`src/rtl/dongho_pkg.sv`:
```
// Shared definitions for the time-of-day counter: mode-state encoding,
// BCD field limits and the two-digit BCD increment used by every field.
package dongho_pkg;

    typedef enum logic [1:0] {
        CHAY       = 2'd0,
        CHINH_GIO  = 2'd1,
        CHINH_PHUT = 2'd2,
        CHINH_GIAY = 2'd3
    } trang_thai_e;

    localparam logic [7:0] GIAY_MAX = 8'h59;
    localparam logic [7:0] PHUT_MAX = 8'h59;
    localparam logic [7:0] GIO_MAX  = 8'h23;

    // Next value of a packed two-digit BCD count that wraps to 00 after max.
    function automatic logic [7:0] bcd_tang(input logic [7:0] v, input logic [7:0] max);
        logic [7:0] r;
        if (v == max) begin
            r = 8'h00;
        end else if (v[3:0] == 4'd9) begin
            r = {v[7:4] + 4'd1, 4'd0};
        end else begin
            r = {v[7:4], v[3:0] + 4'd1};
        end
        return r;
    endfunction

endpackage

```
`src/rtl/dem_bcd_2so.sv`:
```
// Two-digit packed-BCD counter that wraps to 00 after MAX; wrap flags the
// enabled step out of MAX so the caller can chain a carry.
module dem_bcd_2so
    import dongho_pkg::*;
#(
    parameter logic [7:0] MAX = 8'h59
) (
    input  logic       clk,
    input  logic       rst,
    input  logic       en,
    input  logic [7:0] nap_i,
    output logic [7:0] dem_o,
    output logic       wrap
);

    logic [7:0] dem_q;
    logic [7:0] dem_d;

    always_comb begin
        // NOTE: assign a default before any branch so no path leaves dem_d
        // unassigned; otherwise synthesis infers a latch.
        dem_d = dem_q;
        if (en) begin
            dem_d = bcd_tang(dem_q, MAX);
        end
    end

    assign wrap  = en && (dem_q == MAX);
    assign dem_o = dem_q;

    // NOTE: state uses non-blocking assignments so every register samples
    // pre-edge values; blocking here would create order-dependent races.
    always_ff @(posedge clk) begin
        if (rst) begin
            dem_q <= nap_i;
        end else begin
            dem_q <= dem_d;
        end
    end

endmodule

```
`src/rtl/demgiophutgiay.sv`:
```
// Time-of-day counter: hours/minutes/seconds in packed BCD with a button-driven
// setting mode and a one-cycle day-rollover pulse.
module demgiophutgiay
    import dongho_pkg::*;
#(
    parameter logic [7:0] GIO_DAU  = 8'h00,
    parameter logic [7:0] PHUT_DAU = 8'h00,
    parameter logic [7:0] GIAY_DAU = 8'h00
) (
    input  logic       clk,
    input  logic       rst,
    input  logic       tick_1hz,
    input  logic       nut_chedo,
    input  logic       nut_tang,
    output logic [7:0] gio,
    output logic [7:0] phut,
    output logic [7:0] giay,
    output logic [1:0] dang_chinh,
    output logic       ngay_moi
);

    trang_thai_e trang_thai_q;
    trang_thai_e trang_thai_d;
    logic        ngay_moi_q;
    logic        ngay_moi_d;

    logic chay;
    logic tang_hop_le;
    logic en_giay;
    logic en_phut;
    logic en_gio;
    logic wrap_giay;
    logic wrap_phut;
    logic wrap_gio;

    always_comb begin
        trang_thai_d = trang_thai_q;
        if (nut_chedo) begin
            unique case (trang_thai_q)
                CHAY:       trang_thai_d = CHINH_GIO;
                CHINH_GIO:  trang_thai_d = CHINH_PHUT;
                CHINH_PHUT: trang_thai_d = CHINH_GIAY;
                CHINH_GIAY: trang_thai_d = CHAY;
                default:    trang_thai_d = CHAY;
            endcase
        end
    end

    // A mode press in the same cycle swallows the increment. In run mode the
    // carries chain through wrap flags; while setting, fields never carry.
    assign chay        = (trang_thai_q == CHAY);
    assign tang_hop_le = nut_tang && !nut_chedo;
    assign en_giay     = chay ? tick_1hz  : (tang_hop_le && trang_thai_q == CHINH_GIAY);
    assign en_phut     = chay ? wrap_giay : (tang_hop_le && trang_thai_q == CHINH_PHUT);
    assign en_gio      = chay ? wrap_phut : (tang_hop_le && trang_thai_q == CHINH_GIO);
    assign ngay_moi_d  = chay && wrap_gio;

    dem_bcd_2so #(.MAX(GIAY_MAX)) u_giay (
        .clk   (clk),
        .rst   (rst),
        .en    (en_giay),
        .nap_i (GIAY_DAU),
        .dem_o (giay),
        .wrap  (wrap_giay)
    );

    dem_bcd_2so #(.MAX(PHUT_MAX)) u_phut (
        .clk   (clk),
        .rst   (rst),
        .en    (en_phut),
        .nap_i (PHUT_DAU),
        .dem_o (phut),
        .wrap  (wrap_phut)
    );

    dem_bcd_2so #(.MAX(GIO_MAX)) u_gio (
        .clk   (clk),
        .rst   (rst),
        .en    (en_gio),
        .nap_i (GIO_DAU),
        .dem_o (gio),
        .wrap  (wrap_gio)
    );

    // NOTE: only control state is reset here; the time fields reload their
    // start values inside each counter on the same synchronous reset.
    always_ff @(posedge clk) begin
        if (rst) begin
            trang_thai_q <= CHAY;
            ngay_moi_q   <= 1'b0;
        end else begin
            trang_thai_q <= trang_thai_d;
            ngay_moi_q   <= ngay_moi_d;
        end
    end

    assign dang_chinh = trang_thai_q;
    assign ngay_moi   = ngay_moi_q;

endmodule

```
`config.mk`:
```
export PLATFORM = asap7
export DESIGN_NAME = demgiophutgiay
export DESIGN_NICKNAME = d
export VERILOG_FILES = /design/src/rtl/dongho_pkg.sv /design/src/rtl/dem_bcd_2so.sv /design/src/rtl/demgiophutgiay.sv
export SDC_FILE = /design/constraint.sdc
export NUM_CORES = 1
export LEC_CHECK = 0
export ABC_AREA = 1
export BUFFER_PORTS_ARGS = -buffer_cell BUFx2_ASAP7_75t_R
export CAP_MARGIN = 20
export CORE_MARGIN = 1
export CORE_UTILIZATION = 50
export CORNER = BC
export DETAILED_ROUTE_END_ITERATION = 12
export PLACE_DENSITY = 0.73
export REMOVE_ABC_BUFFERS = 1
export SYNTH_ARGS = -nofsm -noshare
export SYNTH_HDL_FRONTEND = slang
export SYNTH_SLANG_ARGS = --single-unit
export TNS_END_PERCENT = 10
```
`constraint.sdc`:
```
# times in ps, capacitances in fF
create_clock -name clk -period 460 [get_ports clk]
set_input_delay 46 -clock clk [delete_from_list [all_inputs] [get_ports clk]]
set_output_delay 46 -clock clk [all_outputs]
set_load 2 [all_outputs]
```
==> reports/metrics.csv, run 1 <==
metric,value,unit
clkSlewWorstSetupHoldPaths,32,ps
synth_area,24.9,um2
start_util,52.6,%
port_buffers,31,
ir_drop,1.48,mV
fin_skew,3.61,ps
htree_levels,1,
place_inst,291,
min_path_type,in2reg,
die_area,82.1,um2
rows,25,
routed-via-count,1730,
cts_resized,0,
ys_ff_latch,27,
insertion_delay,38,ps
multi_input_area,14.8,um2
cts_hold_buf,0,
maxCapViolations,0,
worstPathRequired,490,ps
worst_pin_slew,73.4,ps
final_max_slew_viol_count,0,
synthArstFlopShare,0,%
grt_use_total,6.70,%
place_hpwl,326,um
synth_top_area_share,31.6,%
ys_warn_count,1,
final_nets,251,
critPathCaptureType,flip-flop,
start_kind,flip-flop,
relSlewSlack,77.1,%
num_antenna_cells,0,
nFillCells,279,
antenna_left,0,
hold-worst-slack,31.0,ps
synthDistinctLibCells,28,
drc,0,
period_minus_slack,224,ps
layout.cells.non_filler,295,
synth_top_cell_by_area,DFFHQNx1,
grt_pass1_vias,1676,
grt_max_degree,18,
ys_top_cells_by_area,"DFFHQNx1 (32%), NOR2x1 (8.8%), NAND2x1 (7.7%)",
criticalPathCategory,reg2reg,
ys_seq_area_share,31.6,%
post-cts-setup-buffers,0,
clockBufferDepth,2,
firstDrtPassIters,3,
numCtsBuffers,3,
cts_tree,done,
final-seq-area,7.87,um2
r2r_slack,236,ps
setup_violations,0,
syn-instance-count,215,
area_growth,14.3,%
grt_pass1_wl,708,um
power.density,5270,nW/um2
status,"finished, final reports clean",
drive_gt1_share,25.3,%
routed_wl,405,um
drtIter0Drc,21,
hold_viol_final,0,
fmax,4470,MHz
io_pins,32,
synth.avg_cell_area,0.116,um2
rsz0062_at_grt,no,
gp_congestion,0.507,
final.setup.tns,0,ps
cp.arrival,254,ps
avgRoutedWirePerCell,1.37,um
clock-sinks,27,
leakage,17.7,nW
grt_remaining_overflow,0,
synthFlopType,DFFHQNx1,
cp_max_fo,10,
fp.coreArea,47.4,um2
root_buffer,BUFx2,
fp.dieW,9.06,um
viasPerCell,5.86,
die_h,9.06,um
fin_crit_sh,48.6,%
==> registers in the layout (all words and copies together), names as in the netlist <==
signal,cells
u_gio.dem_o,8
u_phut.dem_o,8
u_giay.dem_o,8
ngay_moi,1
dang_chinh,2
==> power breakdown <==
group          internal [mW]  total, mW  switching [mW]
registers             0.0899     0.0928         0.00282
clock network         0.0117     0.0381          0.0264
logic                0.00729     0.0194          0.0121
==> cells in the mapped netlist, types with 5 or more instances <==
| master | number |
|---|---|
| AO21x1 | 15 |
| OAI21x1 | 9 |
| AND3x1 | 15 |
| AOI21x1 | 13 |
| NOR2x1 | 25 |
| XOR2x2 | 7 |
| NAND2x1 | 22 |
| NAND3x1 | 5 |
| INVx1 | 38 |
| DFFHQNx1 | 27 |
| OR4x1 | 6 |
| AND2x2 | 5 |
==> stage by stage <==
step	util, %	setup WS (ps)	instance area [um2]	power [mW]
after floorplan	-	247	24.5	0.110
after global placement	59.5	237	28.2	0.116
after detailed placement	59.5	233	28.2	0.116
after CTS	60.2	235	28.5	0.151
after global routing	60.2	223	28.5	0.155
final	60.2	236	28.5	0.150
==> critical path: stages, from the launching register on <==
cell	delay (ps)
DFFHQNx1	61
NOR2x1	20
NAND2x1	15
AOI21x1	13
AOI21x1	33
OAI21x1	36
XOR2x1	28
NOR2x2	8
==> cells by family (layout without fill, tap and decap cells) <==
group	count (synthesis)	in the layout	synth area share, %
AO/OA/AOI/OAI	43	43	18.5
XOR/XNOR	9	9	5.85
buffers and inverters	46	76	9.24
flip-flops	27	27	31.6
AND/OR/NAND/NOR	90	90	34.9
==> layout by cell type, fill, tap and decap left out, types with 7 or more instances in the layout <==
cell / Yosys / final
INVx1: 38 / 38
DFFHQNx1: 27 / 27
BUFx2: 4 / 35
OAI21x1: 9 / 9
AOI21x1: 13 / 13
AND3x1: 15 / 15
NOR2x1: 25 / 25
XOR2x2: 7 / 7
AO21x1: 15 / 15
NAND2x1: 22 / 22
==> cell type report <==
class	count	area share (%)
multi-input combinational	142	51.8
sequential	27	27.6
timing repair buffer	31	7.93
inverter	41	6.55
tap	50	5.12
clock buffer	4	1.02
==> worst paths after layout <==
check | from | end | cells past startpoint
worst max-delay path | dang_chinh[0] | u_gio.dem_o[0] | 7
worst min-delay path | nut_chedo | dang_chinh[1] | 3
worst max register to register | dang_chinh[0] | u_gio.dem_o[0] | 7
worst min register to register | u_giay.dem_o[3] | u_giay.dem_o[3] | 1
==> per-layer routing <==
metal  vias to the layer above  GRT usage [%]  wire length [um]
M2                         883           16.5               173
M4                          22           2.17                36
M7                           -              0                 0
M3                          79           11.8               179
M1                         746              -                 -
M6                           0              0                 0
M5                           0           2.33                16
Note: power is estimated with default switching activity, not from simulation.
==> run 2, diff against run 1 <==
- clock period: 460 -> 210 ps (I/O delays scaled with it)
==> run 2 against run 1 <==
Sequential cell count unchanged. Maximum frequency increased by 13%. Final area is 4.1% higher. Non-clock buffer count grew 9. Worst hold slack got worse by 28 ps. Clock power grew to 3.9 times the previous value. Sequential power grew 120%. Sequential share of layout area down 0.99 points. Worst setup slack got worse by 230 ps. Final cell count up 3.1%. Critical path depth is 2 higher. Global-route usage fell by 0.15 points. Largest cell class unchanged.
==> reports/metrics.csv, run 2 (synthesis gave the netlist of run 1 again) <==
metric,value,unit,change
leakage,19.1,nW,+8.2%
place_ws,6.94,ps,-226 ps
final.setup.tns,0,ps,unchanged
drc,0,,unchanged
relSlewSlack,81.0,%,+4.0 points
post-cts-setup-buffers,0,,unchanged
hold_viol_final,0,,unchanged
root_buffer,BUFx2,,
ir_drop,4.18,mV,+180%
die_h,9.06,um,unchanged
start_util,52.6,%,unchanged
fmax,5030,MHz,+13%
routed-via-count,1816,,+5.0%
antenna_left,0,,unchanged
fp.coreArea,47.4,um2,unchanged
path_buf_inv,2,,+2
cp_common_cell,OAI21x1,,
grt_pass1_wl,699,um,-1.3%
port_buffers,31,,unchanged
hold-worst-slack,2.65,ps,-28.4 ps
final_nets,260,,+3.6%
most-common-layout-cells,"INVx1 (38), BUFx2 (35), NOR2x1 (25), DFFHQNx1 (25), NAND2x1 (22)",,
final_max_slew_viol_count,0,,unchanged
cp_max_fo,7,,-3
worstPathRequired,241,ps,-249 ps
maxCapViolations,0,,unchanged
routed_wl,405,um,unchanged
avgRoutedWirePerCell,1.33,um,-3.0%
rows,25,,unchanged
critical_path.top_delay_family,compound AO/OA/AOI/OAI gates,,
area_growth,19.0,%,
worst_pin_slew,60.7,ps,-12.8 ps
num_antenna_cells,0,,unchanged
clkSlewWorstSetupHoldPaths,37,ps,+5 ps
p_total,396,uW,+160%
io_pins,32,,unchanged
worst_slack,11.1,ps,-225 ps
crit_slowest_cell,DFFHQNx2,,
min_path_type,in2reg,,
placed_cell_area,28.9,um2,+2.5%
grt_use_total,6.55,%,-0.15 points
firstDrtPassIters,3,,unchanged
nFillCells,274,,-1.8%
setup_violations,0,,unchanged
cp.arrival,230,ps,-23 ps
cts_tree,done,,
final_common_cell,INVx1,,
power.density,13300,nW/um2,+150%
viasPerCell,5.97,,+1.9%
grt_max_degree,17,,-1
multi_input_area,14.8,um2,unchanged
grt_remaining_overflow,0,,unchanged
drtIter0Drc,6,,-71%
die_area,82.1,um2,unchanged
fin_skew,4.22,ps,+0.611 ps
clockBufferDepth,2,,unchanged
fin_crit_sh,94.7,%,+46 points
gp_congestion,0.522,,+2.9%
insertion_delay,39,ps,+2 ps
numCtsBuffers,3,,unchanged
critPathCaptureType,flip-flop,,
grt_pass1_vias,1774,,+5.8%
slowest_delay,59,ps,-2 ps
htree_levels,1,,unchanged
place_hpwl,338,um,+3.8%
drive_gt1_share,28.7,%,+3.4 points
start_kind,flip-flop,,
criticalPathCategory,reg2reg,,
crit_chain,"NOR2x1, INVx1, NOR2x1, OAI21x1, OAI21x1, AOI21x1, BUFx3, OAI21x1, AOI21x1",,
clock-sinks,27,,unchanged
final-seq-area,7.90,um2,+0.37%
rsz0062_at_grt,no,,
status,"finished, final reports clean",,
period_minus_slack,199,ps,-24.9 ps
final_area,29.7,um2,+4.1%
fp.dieW,9.06,um,unchanged
[run 2: changes by cell type in the layout (fill, tap and decap cells not counted), sizes merged]
cell	before	now
BUF	35	44
[run 2: worst reg2reg max path: stages (launching register included)]
cell,delay (ps)
DFFHQNx2,59
NOR2x1,18
INVx1,11
NOR2x1,12
OAI21x1,16
OAI21x1,14
AOI21x1,19
BUFx3,22
OAI21x1,10
AOI21x1,9
[run 2: cell type report]
type                    instances  share of cell area (%)
inverters                      41                    6.29
flip-flops and latches         27                    26.6
multi-input cells             142                    49.7
well taps                      50                    4.91
clock buffers                   4                    2.21
repair buffers                 40                    10.2
[run 2: metal layers]
layer	wire length (um)	GRT usage [%]
M2	161	14.4
M3	196	13.2
M4	32	2.17
M5	14	2.00
M6	0	0
M7	0	0
[run 2: timing repair]
action,in CTS,in global routing
hold endpoints to repair,5,0
hold buffers,1,0
resized for setup,0,2
endpoints found under the setup margin,0,5
[run 2: final timing paths]
check,endpoint,depth (start not counted),slack (ps),startpoint
worst max-delay path,u_gio.dem_o[7],9,11,dang_chinh[0]
worst min-delay path,dang_chinh[1],3,3,nut_chedo
worst max register to register,u_gio.dem_o[7],9,11,dang_chinh[0]
worst min register to register,u_giay.dem_o[3],1,49,u_giay.dem_o[3]
[run 2: report_power, final]
part	total (mW)	leakage, nW	switching [mW]	internal (mW)
Clock	0.147	0.587	0.0639	0.0834
Combinational	0.0448	14.0	0.0272	0.0175
Sequential	0.204	4.52	0.00621	0.198
[run 2: metrics by stage]
step	cells	utilization [%]
global route	304	62.6
global placement	299	61.0
floorplan	210	-
finish	304	62.6
CTS	304	62.6
detailed placement	299	61.0
==> run 3, diff against run 2 <==
- CORE_UTILIZATION: 50 -> 30
- PLACE_DENSITY: 0.73 -> not set
- PLACE_DENSITY_LB_ADDON: not set -> 0.25
==> run 3 against run 2 <==
Die area is 51% higher. Sequential cell count stayed put. Critical endpoint is now u_gio.dem_o[3]. Core utilization is 26 points lower. Critical path depth is 1 lower. Critical path type unchanged.
==> reports/metrics.csv, run 3 (synthesis gave the netlist of run 1 again) <==
metric,value,unit,change
clkSlewWorstSetupHoldPaths,35,ps,-2 ps
port_buffers,31,,unchanged
hold_viol_final,0,,unchanged
leakage,18.7,nW,-2.1%
clock-sinks,27,,unchanged
fp.dieW,11.1,um,+23%
hold-worst-slack,3.82,ps,+1.17 ps
worst_pin_slew,59.5,ps,-1.17 ps
grt_max_degree,17,,unchanged
grt_pass1_vias,1717,,-3.2%
area_growth,19.4,%,
slowest_delay,60,ps,about the same
fin_util,36.8,%,-26 points
grt_remaining_overflow,0,,unchanged
rows,33,,+32%
wl_m2,182,um,+13%
critPathCaptureType,flip-flop,,
firstDrtPassIters,2,,-1
root_buffer,BUFx2,,
nFillCells,425,,+55%
criticalPathCategory,reg2reg,,
grt_use_total,4.39,%,-2.2 points
place_inst,316,,+5.7%
relSlewSlack,81.4,%,+0.36 points
most-common-layout-cells,"INVx1 (38), BUFx2 (35), DFFHQNx1 (26), NOR2x1 (25), NAND2x1 (22)",,
placed_cell_area,29.5,um2,+1.9%
drc,0,,unchanged
grt_pass1_wl,721,um,+3.1%
routed-via-count,1800,,-0.88%
worst_slack,11.2,ps,+0.0840 ps
avgRoutedWirePerCell,1.36,um,+2.3%
fmax,5030,MHz,about the same
crit_slowest_cell,DFFHQNx2,,
drive_gt1_share,28.3,%,-0.39 points
wl_m3,205,um,+4.6%
cp_max_fo,8,,+1
die_area,124,um2,+51%
final.setup.tns,0,ps,unchanged
drtIter0Drc,17,,+11
routed_wl,436,um,+7.7%
ir_drop,3.87,mV,-7.3%
fin_crit_sh,94.7,%,about the same
layout.cells.non_filler,320,,+5.3%
final_max_slew_viol_count,0,,unchanged
wl_m4,34,um,+6.3%
insertion_delay,39,ps,about the same
final_common_cell,INVx1,,
htree_levels,1,,unchanged
viasPerCell,5.63,,-5.8%
final-seq-area,7.89,um2,-0.18%
numCtsBuffers,3,,unchanged
crit_chain,"NOR2x1, INVx1, NOR2x1, OAI21x1, OAI21x1, AOI21x1, OA21x2, NOR2x2",,
period_minus_slack,199,ps,-0.0840 ps
fin_skew,4.31,ps,+0.0924 ps
final_area,29.8,um2,+0.34%
fp.coreArea,80.8,um2,+71%
status,"finished, final reports clean",,
rsz0062_at_grt,no,,
maxCapViolations,0,,unchanged
post-cts-setup-buffers,0,,unchanged
io_pins,32,,unchanged
final_nets,260,,unchanged
min_from,nut_chedo,,
setup_violations,0,,unchanged
worstPathRequired,240,ps,about the same
cp.arrival,229,ps,about the same
r2r_start,dang_chinh[0],,
cts_tree,done,,
antenna_left,0,,unchanged
place_ws,4.08,ps,-2.86 ps
die_h,11.1,um,+23%
place_hpwl,351,um,+3.9%
start_util,30.8,%,-22 points
p_total,334,uW,-16%
min_path_type,in2reg,,
start_kind,flip-flop,,
power.density,11200,nW/um2,-16%
multi_input_area,14.8,um2,unchanged
cp-startpoint,dang_chinh[0],,
gp_congestion,0.523,,about the same
num_antenna_cells,0,,unchanged
clockBufferDepth,2,,unchanged
run 3: what timing repair did:
item / 4_1_cts / 5_1_grt
hold buffers: 0 / 0
resized for setup: 0 / 1
setup endpoints to repair: 0 / 6
run 3: worst paths after layout:
path	slack, ps	cells past startpoint	endpoint
worst max-delay path	11	8	u_gio.dem_o[3]
worst min-delay path	4	3	dang_chinh[1]
worst max register to register	11	8	u_gio.dem_o[3]
worst min register to register	48	1	u_giay.dem_o[3]
run 3: final cells by class:
type,count,share of cell area [%]
repair buffers,40,10.2
flip-flops and latches,27,26.5
inverters,41,6.27
multi-input cells,142,49.6
clock buffers,4,0.979
well taps,66,6.46
run 3: layer usage:
metal  share of wire, %  up-vias  GRT usage (%)
M7                    0        -              0
M6                    0        0              0
M5                  3.2        0           1.19
M4                  7.8       17           1.89
M3                   47       75           8.82
M2                   42      944           9.44
M1                    -      764              -
run 3: critical path, delay by kind of cell (launching register included):
kind | cells | cell delay [ps]
compound gates | 4 | 83
buf+inv | 1 | 9
simple gates | 3 | 36
flops | 1 | 60
run 3: report_power, final:
group          switching (mW)  internal (mW)
Sequential            0.00610          0.197
Combinational          0.0273         0.0176
Clock                  0.0602         0.0257
